## src/rtl/pipe_ctrl_pkg.sv

```systemverilog
// ----------------------------------------------------------------------------
// pipe_ctrl_pkg
// Shared types and constants for the pipeline stall/flush sequencer.
//   ctrl_state_e    : sequencer state (StRun, StMduBusy)
//   REG_ZERO        : architectural register $0, never a hazard source
//   MDU_LATENCY_DEF : default number of cycles an MDU op occupies EX
// ----------------------------------------------------------------------------
package pipe_ctrl_pkg;

  typedef enum logic [0:0] {
    StRun     = 1'b0,
    StMduBusy = 1'b1
  } ctrl_state_e;

  localparam logic [4:0] REG_ZERO = 5'd0;

  localparam int unsigned MDU_LATENCY_DEF = 4;

endpackage

```

## src/rtl/pipeline_stall_ctrl_load_use_detect.sv

```systemverilog
// ----------------------------------------------------------------------------
// load_use_detect
// Purely combinational load-use hazard compare between the load in EX and
// the source registers of the instruction in ID.
// Ports:
//   ex_memread_i : instruction in EX is a load
//   ex_rt_i      : destination register of the load in EX
//   id_rs_i      : rs of the instruction in ID
//   id_rt_i      : rt of the instruction in ID
//   load_use_o   : ID consumes the load result before it can be forwarded
// ----------------------------------------------------------------------------
module load_use_detect
  import pipe_ctrl_pkg::*;
(
  input  logic       ex_memread_i,
  input  logic [4:0] ex_rt_i,
  input  logic [4:0] id_rs_i,
  input  logic [4:0] id_rt_i,
  output logic       load_use_o
);

  logic w_dest_valid;
  logic w_src_match;

  // A load into $0 produces nothing, so it can never stall a consumer.
  assign w_dest_valid = ex_memread_i && (ex_rt_i != REG_ZERO);
  assign w_src_match  = (ex_rt_i == id_rs_i) || (ex_rt_i == id_rt_i);
  assign load_use_o   = w_dest_valid && w_src_match;

endmodule

```

## src/rtl/pipeline_stall_ctrl.sv

```systemverilog
// ----------------------------------------------------------------------------
// pipeline_stall_ctrl
// Stall/flush sequencer for the 5-stage pipeline. Covers the hazards that
// forwarding cannot: load-use, taken-branch squash and multi-cycle MDU
// occupancy of EX. Drives the enables/flushes of PC, IF/ID, ID/EX, EX/MEM.
//
// Optional feature macro: STALL_STATS_EN
//   When defined, adds stall_cycles_o (cycles with pc_write_o=0) and
//   flush_count_o (cycles with ifid_flush_o=1), both cleared by rst_i and
//   wrapping at 2^32.
//
// Parameters:
//   MDU_LATENCY : cycles an MDU op occupies EX (2..16)
//   CNT_W       : countdown width, must hold MDU_LATENCY-1
// Ports:
//   clk_i, rst_i          : clock, synchronous active-high reset
//   id_rs_i, id_rt_i      : source registers of the instruction in ID
//   id_mdu_i              : instruction in ID is a mult/div
//   ex_rt_i, ex_memread_i : destination and load flag of the EX instruction
//   ex_branch_taken_i     : branch resolved taken in EX this cycle
//   pc_write_o, ifid_write_o, idex_write_o : register enables
//   ifid_flush_o, idex_flush_o, exmem_flush_o : bubble/zero requests
//   mdu_busy_o            : MDU sequence in progress
// ----------------------------------------------------------------------------
module pipeline_stall_ctrl
  import pipe_ctrl_pkg::*;
#(
  parameter int unsigned MDU_LATENCY = MDU_LATENCY_DEF,
  parameter int unsigned CNT_W       = 4
) (
  input  logic        clk_i,
  input  logic        rst_i,
  input  logic [4:0]  id_rs_i,
  input  logic [4:0]  id_rt_i,
  input  logic        id_mdu_i,
  input  logic [4:0]  ex_rt_i,
  input  logic        ex_memread_i,
  input  logic        ex_branch_taken_i,
  output logic        pc_write_o,
  output logic        ifid_write_o,
  output logic        ifid_flush_o,
  output logic        idex_write_o,
  output logic        idex_flush_o,
  output logic        exmem_flush_o,
`ifdef STALL_STATS_EN
  output logic [31:0] stall_cycles_o,
  output logic [31:0] flush_count_o,
`endif
  output logic        mdu_busy_o
);

  // The entry cycle itself lets the op into EX, so only LATENCY-1 stall
  // cycles are counted down.
  localparam logic [CNT_W-1:0] CntLoad = CNT_W'(MDU_LATENCY - 1);
  localparam logic [CNT_W-1:0] CntOne  = CNT_W'(1);

  ctrl_state_e      r_state;
  ctrl_state_e      w_state_next;
  logic [CNT_W-1:0] r_cnt;
  logic [CNT_W-1:0] w_cnt_next;
  logic             w_load_use;

  load_use_detect u_load_use_detect (
    .ex_memread_i (ex_memread_i),
    .ex_rt_i      (ex_rt_i),
    .id_rs_i      (id_rs_i),
    .id_rt_i      (id_rt_i),
    .load_use_o   (w_load_use)
  );

  // State register and countdown.
  always_ff @(posedge clk_i) begin
    if (rst_i) begin
      r_state <= StRun;
      r_cnt   <= '0;
    end else begin
      r_state <= w_state_next;
      r_cnt   <= w_cnt_next;
    end
  end

  // Next-state logic. cnt is only loaded on entry to StMduBusy and leaves
  // at 1, so it never underflows.
  always_comb begin
    w_state_next = r_state;
    w_cnt_next   = r_cnt;
    unique case (r_state)
      StRun: begin
        // A taken branch squashes ID, and a load-use stall holds the MDU op
        // in ID until it can issue.
        if (!ex_branch_taken_i && !w_load_use && id_mdu_i) begin
          w_state_next = StMduBusy;
          w_cnt_next   = CntLoad;
        end
      end
      StMduBusy: begin
        w_cnt_next = r_cnt - CntOne;
        if (r_cnt == CntOne) begin
          w_state_next = StRun;
        end
      end
      default: begin
        w_state_next = StRun;
        w_cnt_next   = '0;
      end
    endcase
  end

  // Output logic, combinational from state and inputs. Reset overrides at
  // once so an aborted MDU sequence releases the pipeline in the same cycle.
  always_comb begin
    pc_write_o    = 1'b1;
    ifid_write_o  = 1'b1;
    ifid_flush_o  = 1'b0;
    idex_write_o  = 1'b1;
    idex_flush_o  = 1'b0;
    exmem_flush_o = 1'b0;
    mdu_busy_o    = 1'b0;
    if (!rst_i) begin
      unique case (r_state)
        StRun: begin
          if (ex_branch_taken_i) begin
            ifid_flush_o = 1'b1;
            idex_flush_o = 1'b1;
          end else if (w_load_use) begin
            pc_write_o   = 1'b0;
            ifid_write_o = 1'b0;
            idex_flush_o = 1'b1;
          end
        end
        StMduBusy: begin
          // EX holds the MDU op; everything upstream freezes and MEM gets
          // bubbles until the result is ready.
          pc_write_o    = 1'b0;
          ifid_write_o  = 1'b0;
          idex_write_o  = 1'b0;
          exmem_flush_o = 1'b1;
          mdu_busy_o    = 1'b1;
        end
        default: begin
          pc_write_o = 1'b1;
        end
      endcase
    end
  end

`ifdef STALL_STATS_EN
  logic [31:0] r_stall_cycles;
  logic [31:0] r_flush_count;

  always_ff @(posedge clk_i) begin
    if (rst_i) begin
      r_stall_cycles <= '0;
      r_flush_count  <= '0;
    end else begin
      if (!pc_write_o) begin
        r_stall_cycles <= r_stall_cycles + 32'd1;
      end
      if (ifid_flush_o) begin
        r_flush_count <= r_flush_count + 32'd1;
      end
    end
  end

  assign stall_cycles_o = r_stall_cycles;
  assign flush_count_o  = r_flush_count;
`endif

endmodule

```

## config.mk

```make
export PLATFORM = ihp-sg13g2
export DESIGN_NAME = pipeline_stall_ctrl
export DESIGN_NICKNAME = d
export VERILOG_FILES = /design/src/rtl/pipe_ctrl_pkg.sv /design/src/rtl/pipeline_stall_ctrl_load_use_detect.sv /design/src/rtl/pipeline_stall_ctrl.sv
export SDC_FILE = /design/constraint.sdc
export NUM_CORES = 1
export LEC_CHECK = 0
export BUFFER_PORTS_ARGS = -buffer_cell sg13g2_buf_1
export CORE_AREA = 18 18 81 84
export CTS_BUF_LIST = sg13g2_buf_4
export DETAILED_ROUTE_END_ITERATION = 10
export DIE_AREA = 0 0 99 102
export MAX_ROUTING_LAYER = Metal4
export PLACE_DENSITY = 0.48
export RECOVER_POWER = 25
export SLEW_MARGIN = 20
export SYNTH_ARGS = -nofsm -noshare
export SYNTH_HDL_FRONTEND = slang
export SYNTH_SLANG_ARGS = --single-unit
```

## constraint.sdc

```tcl
create_clock -name clk_i -period 2 [get_ports clk_i]
set_input_delay 0.4 -clock clk_i [delete_from_list [all_inputs] [get_ports clk_i]]
set_output_delay 0.4 -clock clk_i [all_outputs]
set_load 0.01 [all_outputs]
```

==> impl_metrics.csv, run 1 <==
group,metric,value,unit
run_status,run_status,"completed",
sta,report.final.setup_viol,0,
worst_hold_path,min-delay-path-class,"reg2reg",
logic_synthesis,most_frequently_used_cell_type_in_the_post_synthesis_netlist,"sg13g2_xor2_1",
clock_network,root_buffer,"sg13g2_buf_4",
grt,grt_start_max_net_pins,7,
power,power.ir.vdd_worst,1850,uV
logic_synthesis,synth.yosys.seq_area_share,30.48,%
clock_network,cts_buffers,3,
route,remaining_drc_errors,0,
route,drt_pre_antenna_iters,4,
power,power.combinational.fraction,20.5,%
layout,layout_cell_share_with_drive_strength_beyond_1,4.255,%
setup_path,crit_fanout,4,
logic_synthesis,yosys_warnings,1,
route,detailroute.via_count,486,
grt,grt.overflow.total,0,
floorplanning,initial_core_util,20.05,%
logic_synthesis,synth.largest_area_cell,"sg13g2_dfrbpq_1",
logic_synthesis,synthesis.instances,62,
clock_network,cts_max_path_bufs,2,
power,power_density,284.7,nW/um2
clock_network,tritoncts,"done",
grt,grt_first_pass_wirelength,3160,um
sta,fanout_violations,0,
placement,place.port_buffers,26,
floorplanning,fp.dieArea,10100,um2
sta,finalMaxSlewViolations,0,
placement,detailed_place_hpwl,1656,um
grt,first_global_vias,530,
floorplanning,count_of_standard_cell_rows,17,
floorplanning,tap-cell-count,0,
clock_network,cts_repair_resize_count,0,
clock_network,post_cts_hold_buffer_count,0,
logic_synthesis,synth_area_per_cell,12.96,um2
layout,fin_util,26.33,%
route,detail_route.iter0.violations,86,
clock_network,post_cts.repair.setup_buffers,0,
logic_synthesis,yosys_most_used_dff,"sg13g2_dfrbpq_1",
setup_path,worstPathCellList,"buf_1 -> or4_1 -> o21ai_1 -> nor3_1 -> o21ai_1 -> buf_1",
sta,post-route-period-util,82.35,%
power,swShare,22.67,%
power,p_leak,184.1,nW
power,power_frac_clock,28.2,%
clock_network,clock_latency,160,ps
power,share_seq_of_total_power,51.4,%
layout,final_net_count,115,
route,route.antenna.remaining_nets,0,
power,netSwitchingPower,68.16,uW
logic_synthesis,ys_ff_latch,5,
run,drv_cap,0,
sta,finalSetupTns,0,ps
clock_network,cts.sinks,5,
route,detail_route.wirelength,1885,um
logic_synthesis,yosys-top-cells-count,"sg13g2_xor2_1, sg13g2_inv_1, sg13g2_o21ai_1, sg13g2_nor2_1, sg13g2_dfrbpq_1",
grt,antenna_found_initial,0,
setup_path,worstSetupPathType,"in2out",
grt,groute.usage.overall,4.003,%
logic_synthesis,synth.lib_cells_used.distinct,20,
layout,finish.cell_count_without_fillers,94,
route,drt-wirelength-per-cell,20.05,um
floorplanning,floorplan.core_area,4010,um2
floorplanning,fp.dieW,99,um
floorplanning,ioPinCount,27,
placement,numPlacedInstances,90,
power,p_int,232.3,uW
sta,rsz_0062_raised_after_global_routing,"no",
sta,final_period_minus_worst_setup_slack,1647,ps
logic_synthesis,synth_top_cell_area_share,30.48,%
setup_path,max_stage_delay,220,ps
setup_path,setup.worst_path.start_class,"primary input",
setup_path,slowest_stage,"sg13g2_or4_1",
logic_synthesis,syn_area,803.8,um2
sta,maxSlewHeadroom,90.30,%
placement,gpl.final_weighted_congestion,0.6970,
sta,clock-skew-final,3.365,ps
layout,num_antenna_cells,0,
clock_network,clock_tree.htree_level_count,1,
sta,finalHoldViolCount,0,
layout,areaGrowthSynthToFinish,31.38,%
setup_path,cp-end-kind,"output pin",
setup_path,required,1600,ps
clock_network,path_clk_slew,30,ps
floorplanning,die_y,102,um
sta,tightest_slew,243.2,ps
route,route.detailed.vias_per_inst,5.170,
sta,maxClockFrequency,607.1,MHz
logic_synthesis,synth.top_cells.by_area,"sg13g2_dfrbpq_1, sg13g2_xor2_1, sg13g2_o21ai_1",
setup_path,cp.arrival,1250,ps
==> worst max-delay path, delay by kind of cell <==
kind | cells | cell delay [ps]
AO/OA/AOI/OAI | 2 | 330
buffers and inverters | 2 | 210
AND/OR/NAND/NOR | 2 | 320
==> routing by layer <==
metal	wire, um	GRT usage, %	share of wire (%)
Metal5	0	-	0
Metal4	22	0	1.2
Metal2	844	6.723	45
Metal3	1018	5.017	54
==> kinds of logic (layout without fill, tap and decap cells) <==
kind of cell,Yosys count,after routing,synth area share [%]
and+or+nand+nor,20,20,22.57
AOI/OAI and AO/OA,16,16,20.76
other,1,5,0.9030
DFF,5,5,30.48
xor gates and xnor gates,10,10,18.06
buffers and inverters,10,38,7.224
==> flip-flops by register name (all words and copies together), names as in the netlist <==
signal   cells
r_cnt        4
r_state      1
==> worst paths after layout <==
kind | startpoint | end | slack [ps] | cells after the start
worst max-delay path | ex_rt_i[0] | ifid_write_o | 350 | 6
worst min-delay path | r_cnt[0]$_SDFFE_PP0P_ | r_cnt[0]$_SDFFE_PP0P_ | 330 | 2
worst max register to register | r_state$_SDFF_PP0_ | r_cnt[2]$_SDFFE_PP0P_ | 1230 | 5
worst min register to register | r_cnt[0]$_SDFFE_PP0P_ | r_cnt[0]$_SDFFE_PP0P_ | 330 | 2
==> cell type report <==
class | count | area [um2]
clock inverter | 1 | 5.443
clock buffer | 3 | 43.55
sequential | 5 | 244.9
inverter | 8 | 43.55
fill | 299 | 2954
tie | 5 | 36.29
timing repair buffer | 26 | 188.7
multi-input combinational | 46 | 493.5
==> through the flow <==
step                instance area [um2]  total power [mW]  setup WS [ps]  hold slack, ps
floorplan                         832.8            0.1934          505.6           298.5
global placement                   1007            0.2176          386.2           329.9
detailed placement                 1007            0.2174          343.1           323.3
CTS                                1056            0.3030          339.0           331.7
global route                       1056            0.3202          251.1           366.5
finish                             1056            0.3007          353.0           332.1
==> power groups by stage <==
| stage | sequential (mW) | combinational [mW] | clock, mW |
|---|---|---|---|
| 2_1_floorplan | 0.154 | 0.0395 | 0 |
| 3_3_place_gp | 0.156 | 0.0615 | 0 |
| 3_5_place_dp | 0.156 | 0.0616 | 0 |
| 4_1_cts | 0.155 | 0.0621 | 0.0864 |
| 5_1_grt | 0.156 | 0.0713 | 0.0926 |
| 6_report | 0.154 | 0.0615 | 0.0847 |
==> cells in the final DEF, fill, tap and decap left out, drive strengths merged <==
| cell | netlist | routed |
|---|---|---|
| nand2 | 2 | 2 |
| xor2 | 10 | 10 |
| inv | 8 | 9 |
| buf | 2 | 29 |
| tiehi | 1 | 5 |
| and2 | 3 | 3 |
| a21o | 2 | 2 |
| nor2 | 6 | 6 |
| dfrbpq | 5 | 5 |
| or4 | 1 | 1 |
| nor3 | 4 | 4 |
| and3 | 1 | 1 |
| nor4 | 1 | 1 |
| or3 | 1 | 1 |
| a221oi | 2 | 2 |
| a22oi | 1 | 1 |
| o21ai | 8 | 8 |
| nor2b | 1 | 1 |
| a21oi | 3 | 3 |
Note: power is estimated with default switching activity, not from simulation.
==> run 2, diff against run 1 <==
--- a/config.mk
+++ b/config.mk
@@ -11,7 +11,7 @@
 export DETAILED_ROUTE_END_ITERATION = 10
 export DIE_AREA = 0 0 99 102
 export MAX_ROUTING_LAYER = Metal4
-export PLACE_DENSITY = 0.48
+export PLACE_DENSITY = 0.5
 export RECOVER_POWER = 25
 export SLEW_MARGIN = 20
 export SYNTH_ARGS = -nofsm -noshare
==> constraint.sdc (replaced) <==
create_clock -name clk_i -period 1.4 [get_ports clk_i]
set_input_delay 0.28 -clock clk_i [delete_from_list [all_inputs] [get_ports clk_i]]
set_output_delay 0.28 -clock clk_i [all_outputs]
set_load 0.01 [all_outputs]
==> impl_metrics.csv, run 2 (synthesis gave the netlist of run 1 again) <==
group,metric,value,unit
setup_path,rr_worst_depth,5,
floorplanning,fp.dieArea,10100,um2
power,p_int,340.2,uW
placement,place.port_buffers,26,
power,netSwitchingPower,99.09,uW
power,p_leak,177.9,nW
sta,finalSetupTns,0,ps
setup_path,max_stage_delay,190,ps
placement,gpl.final_weighted_congestion,0.7034,
layout,largest_register,"r_cnt",
layout,finish.cell_count_without_fillers,97,
run,drv_cap,0,
route,remaining_drc_errors,0,
floorplanning,fp.dieW,99,um
setup_path,cp-end-kind,"output pin",
setup_path,crit_fanout,3,
setup_path,worstPathCellList,"buf_2 -> or4_1 -> o21ai_1 -> buf_1 -> o21ai_1 -> and2_1 -> buf_2",
sta,maxClockFrequency,763.9,MHz
route,drt-wirelength-per-cell,21.05,um
power,design_power_total,439.4,uW
grt,grt_first_pass_wirelength,3196,um
layout,fin_util,28.55,%
clock_network,clock_tree.htree_level_count,1,
route,drt_pre_antenna_iters,4,
grt,antenna_found_initial,0,
layout,registers_with_the_highest_flip_flop_counts,"r_cnt x4, r_state x1",
grt,grt_util_metal2,7.193,%
grt,grt_most_used_layer,"Metal2",
power,power.combinational.fraction,22.9,%
layout,num_antenna_cells,0,
sta,fanout_violations,0,
power,swShare,22.55,%
layout,nFillCells,302,
setup_path,setup.worst_path.start_class,"primary input",
setup_path,worstSetupPathType,"in2out",
route,route.detailed.vias_per_inst,4.722,
sta,final_period_minus_worst_setup_slack,1309,ps
floorplanning,initial_core_util,20.05,%
clock_network,cts_max_path_bufs,2,
layout,layout_cell_share_with_drive_strength_beyond_1,14.43,%
floorplanning,ioPinCount,27,
clock_network,path_clk_slew,30,ps
clock_network,cts_buffers,3,
route,route.antenna.remaining_nets,0,
sta,finalHoldViolCount,0,
floorplanning,die_y,102,um
grt,grt_start_max_net_pins,7,
grt,global_route_metal4_usage,0,%
clock_network,root_buffer,"sg13g2_buf_4",
clock_network,tritoncts,"done",
power,power_frac_clock,26.9,%
setup_path,cp.arrival,1030,ps
sta,clock-skew-final,0.4762,ps
grt,groute.usage.overall,4.118,%
setup_path,ff2ff_setup_slack,640,ps
floorplanning,tap-cell-count,0,
grt,grt.overflow.total,0,
layout,most-common-layout-cells,"sg13g2_buf_1, sg13g2_xor2_1, sg13g2_inv_1",
clock_network,post_cts_hold_buffer_count,0,
sta,report.final.setup_viol,0,
grt,grt_util_metal3,4.942,%
power,power.ir.vdd_worst,957.4,uV
power,share_seq_of_total_power,50.3,%
sta,finalMaxSlewViolations,0,
worst_hold_path,hold_path_depth,2,
grt,first_global_vias,510,
setup_path,slowest_stage,"sg13g2_or4_1",
floorplanning,floorplan.core_area,4010,um2
placement,numPlacedInstances,91,
worst_hold_path,worstHoldEndpoint,"r_cnt[1]$_SDFFE_PP0P_",
clock_network,cts.sinks,5,
sta,tightest_slew,226.7,ps
placement,detailed_place_hpwl,1713,um
route,detail_route.iter0.violations,47,
layout,largest_reg_flops,4,
power,power_density,383.8,nW/um2
route,detail_route.wirelength,2042,um
sta,post-route-period-util,93.50,%
layout,areaGrowthSynthToFinish,42.44,%
layout,final_net_count,118,
setup_path,regToRegEndpoint,"r_cnt[2]$_SDFFE_PP0P_",
clock_network,clock_latency,160,ps
run_status,run_status,"completed",
layout,final_common_cell,"sg13g2_buf_1",
floorplanning,count_of_standard_cell_rows,17,
worst_hold_path,hold_start,"rst_i",
setup_path,worst_r2r_startpoint,"r_state$_SDFF_PP0_",
sta,maxSlewHeadroom,90.96,%
route,detailroute.via_count,458,
setup_path,required,1120,ps
worst_hold_path,min-delay-path-class,"in2reg",
[run 2: worst max-delay path: cells and delay by family]
family | cells | cell delay [ps]
AND/OR/NAND/NOR | 2 | 280
AO/OA/AOI/OAI | 2 | 200
buffers and inverters | 3 | 270
[run 2: power groups by stage]
stage                     clock network (mW)  logic (mW)  registers, mW
final                                  0.118       0.100          0.221
after global routing                   0.133       0.114          0.223
after detailed placement                   0      0.0891          0.223
after global placement                     0      0.0885          0.223
after CTS                              0.122      0.0913          0.221
after floorplan                            0      0.0564          0.220
[run 2: layout make-up]
type	count	area, um2	share of cell area, %
tie	5	36.29	3.170
multi-input combinational	46	522.5	45.64
timing repair buffer	29	248.6	21.71
inverter	8	43.55	3.803
sequential	5	244.9	21.39
clock inverter	1	5.443	0.4754
clock buffer	3	43.55	3.803
[run 2: worst max-delay path by stage]
stage / from / to / cells past startpoint
final: ex_rt_i[4] / idex_flush_o / 7
after global routing: ex_rt_i[1] / idex_flush_o / 7
after CTS: ex_rt_i[3] / ifid_write_o / 7
after detailed placement: ex_rt_i[3] / ifid_write_o / 7
after global placement: ex_rt_i[0] / pc_write_o / 7
after floorplan: ex_rt_i[0] / pc_write_o / 5
[run 2: repair_timing]
| action | CTS | global route |
|---|---|---|
| setup buffers | 1 | 1 |
| gates resized for setup | 1 | 11 |
| pin swaps | 1 | 5 |
| endpoints found under the setup margin | 2 | 3 |
| hold endpoints to repair | 0 | 0 |
[run 2: metrics by stage]
stage	worst slack, ps	instance area, um2	hold WS, ps
2_1_floorplan	145.6	832.8	298.5
3_3_place_gp	-4.986	1014	336.1
3_5_place_dp	-6.921	1014	329.9
4_1_cts	29.23	1078	314.9
5_1_grt	-9.346	1145	336.7
6_report	90.96	1145	312.0
[run 2: metal layers]
metal	wire length, um	vias up
Metal4	9	0
Metal1	-	278
Metal2	1098	178
Metal3	934	2
Metal5	0	-
==> run 3, diff against run 2 <==
--- a/config.mk
+++ b/config.mk
@@ -5,13 +5,14 @@
 export SDC_FILE = /design/constraint.sdc
 export NUM_CORES = 1
 export LEC_CHECK = 0
+export ABC_CLOCK_PERIOD_IN_PS = 1700
 export BUFFER_PORTS_ARGS = -buffer_cell sg13g2_buf_1
 export CORE_AREA = 18 18 81 84
 export CTS_BUF_LIST = sg13g2_buf_4
 export DETAILED_ROUTE_END_ITERATION = 10
 export DIE_AREA = 0 0 99 102
 export MAX_ROUTING_LAYER = Metal4
-export PLACE_DENSITY = 0.5
+export PLACE_DENSITY = 0.48
 export RECOVER_POWER = 25
 export SLEW_MARGIN = 20
 export SYNTH_ARGS = -nofsm -noshare
==> constraint.sdc (replaced) <==
create_clock -name clk_i -period 1.7 [get_ports clk_i]
set_input_delay 0.34 -clock clk_i [delete_from_list [all_inputs] [get_ports clk_i]]
set_output_delay 0.34 -clock clk_i [all_outputs]
set_load 0.01 [all_outputs]
==> impl_metrics.csv, run 3 (synthesis gave the netlist of run 1 again) <==
group,metric,value,unit
layout,registers_with_the_highest_flip_flop_counts,"r_cnt x4, r_state x1",
sta,maxSlewHeadroom,90.80,%
route,remaining_drc_errors,0,
sta,report.final.setup_viol,0,
route,route.antenna.remaining_nets,0,
floorplanning,initial_core_util,20.05,%
setup_path,required,1360,ps
layout,final_common_cell,"sg13g2_buf_1",
clock_network,post_cts.repair.setup_buffers,0,
power,power_density,332.1,nW/um2
floorplanning,fp.dieArea,10100,um2
clock_network,post_cts_hold_buffer_count,0,
layout,num_antenna_cells,0,
layout,most-common-layout-cells,"sg13g2_buf_1, sg13g2_xor2_1, sg13g2_inv_1",
layout,fin_util,26.33,%
setup_path,crit_fanout,4,
setup_path,setup.worst_path.start_class,"primary input",
layout,nFillCells,300,
route,detail_route.iter0.violations,42,
worst_hold_path,hold_start,"r_cnt[0]$_SDFFE_PP0P_",
sta,post-route-period-util,87.50,%
grt,groute.usage.overall,4.032,%
sta,tightest_slew,230.6,ps
route,detail_route.wirelength,1901,um
worst_hold_path,min-delay-path-class,"reg2reg",
route,detailroute.via_count,493,
setup_path,worst_r2r_startpoint,"r_state$_SDFF_PP0_",
grt,first_global_vias,529,
clock_network,tritoncts,"done",
power,design_power_total,350.7,uW
layout,finish.cell_count_without_fillers,94,
clock_network,clock_latency,160,ps
clock_network,root_buffer,"sg13g2_buf_4",
floorplanning,die_y,102,um
setup_path,worstPathCellList,"buf_1 -> or4_1 -> o21ai_1 -> nor3_1 -> o21ai_1 -> buf_1",
floorplanning,fp.dieW,99,um
setup_path,max_stage_delay,210,ps
clock_network,clock_tree.htree_level_count,1,
setup_path,regToRegEndpoint,"r_cnt[2]$_SDFFE_PP0P_",
sta,finalHoldViolCount,0,
setup_path,slowest_stage,"sg13g2_or4_1",
setup_path,cp-end-kind,"output pin",
sta,finalSetupTns,0,ps
route,drt_pre_antenna_iters,4,
placement,place.port_buffers,26,
setup_path,cp.arrival,1150,ps
clock_network,path_clk_slew,30,ps
layout,final_net_count,115,
setup_path,worstSetupPathType,"in2out",
floorplanning,floorplan.core_area,4010,um2
floorplanning,tap-cell-count,0,
clock_network,cts_max_path_bufs,2,
sta,hold-worst-slack,336.2,ps
power,power.ir.vdd_worst,420.3,uV
layout,largest_register,"r_cnt",
placement,gpl.final_weighted_congestion,0.6835,
clock_network,cts_buffers,3,
route,drt-wirelength-per-cell,20.22,um
layout,finalInstanceArea,1056,um2
run_status,run_status,"completed",
placement,numPlacedInstances,90,
placement,detailed_place_hpwl,1746,um
sta,finalMaxSlewViolations,0,
grt,grt.overflow.total,0,
placement,place_ws,203.2,ps
worst_hold_path,worstHoldEndpoint,"r_cnt[0]$_SDFFE_PP0P_",
sta,rsz_0062_raised_after_global_routing,"no",
grt,grt_first_pass_wirelength,3153,um
worst_hold_path,hold_path_depth,2,
floorplanning,ioPinCount,27,
floorplanning,count_of_standard_cell_rows,17,
grt,grt_start_max_net_pins,7,
layout,largest_reg_flops,4,
clock_network,cts.sinks,5,
layout,layout_cell_share_with_drive_strength_beyond_1,4.255,%
power,p_leak,184.1,nW
sta,final_period_minus_worst_setup_slack,1487,ps
sta,clock-skew-final,0.7622,ps
sta,timing.final.ws_setup,212.6,ps
setup_path,rr_worst_depth,5,
route,route.detailed.vias_per_inst,5.245,
setup_path,path_delay_family,"simple AND/OR/NAND/NOR gates",
layout,areaGrowthSynthToFinish,31.38,%
clock_network,cts_repair_resize_count,0,
setup_path,timing.critical_path.buf_inv,2,
placement,dpl_cell_area,1007,um2
grt,antenna_found_initial,0,
sta,maxClockFrequency,672.3,MHz
setup_path,ff2ff_setup_slack,960,ps
sta,fanout_violations,0,
run,drv_cap,0,
## run 3: report_power, final
group / switching, mW / internal [mW]
Combinational: 0.0390 / 0.0328
Sequential: 0.00731 / 0.175
Clock: 0.0308 / 0.0659
Total: 0.0772 / 0.273
## run 3: how the worst max path moves through the flow
stage	startpoint	end	slack, ps	depth (start not counted)
after floorplan	ex_rt_i[0]	pc_write_o	330	5
after global placement	ex_rt_i[0]	idex_flush_o	200	7
after detailed placement	ex_rt_i[1]	idex_flush_o	200	7
after CTS	ex_rt_i[1]	idex_flush_o	200	7
after global routing	ex_rt_i[1]	pc_write_o	90	7
final	ex_rt_i[0]	pc_write_o	210	6
## run 3: worst register-to-register path: cells and delay by family (launching register included)
kind / cells / stage delay [ps]
AOI/OAI and AO/OA: 2 / 160
buffers and inverters: 2 / 140
DFF: 1 / 230
and+or+nand+nor: 1 / 110
## run 3: final cells by class
type / count / area [um2] / area share, %
Multi-Input combinational cell: 46 / 493.5 / 46.74
Timing Repair Buffer: 26 / 188.7 / 17.87
Tie cell: 5 / 36.29 / 3.436
Sequential cell: 5 / 244.9 / 23.20
Clock inverter: 1 / 5.443 / 0.5155
Clock buffer: 3 / 43.55 / 4.124
Inverter: 8 / 43.55 / 4.124
## run 3: metal layers
layer | global-route usage (%) | wire [um] | vias up
Metal2 | 6.770 | 873 | 213
Metal5 | - | 0 | -
Metal4 | 0 | 13 | 0
Metal3 | 5.054 | 1014 | 8
Metal1 | - | - | 272
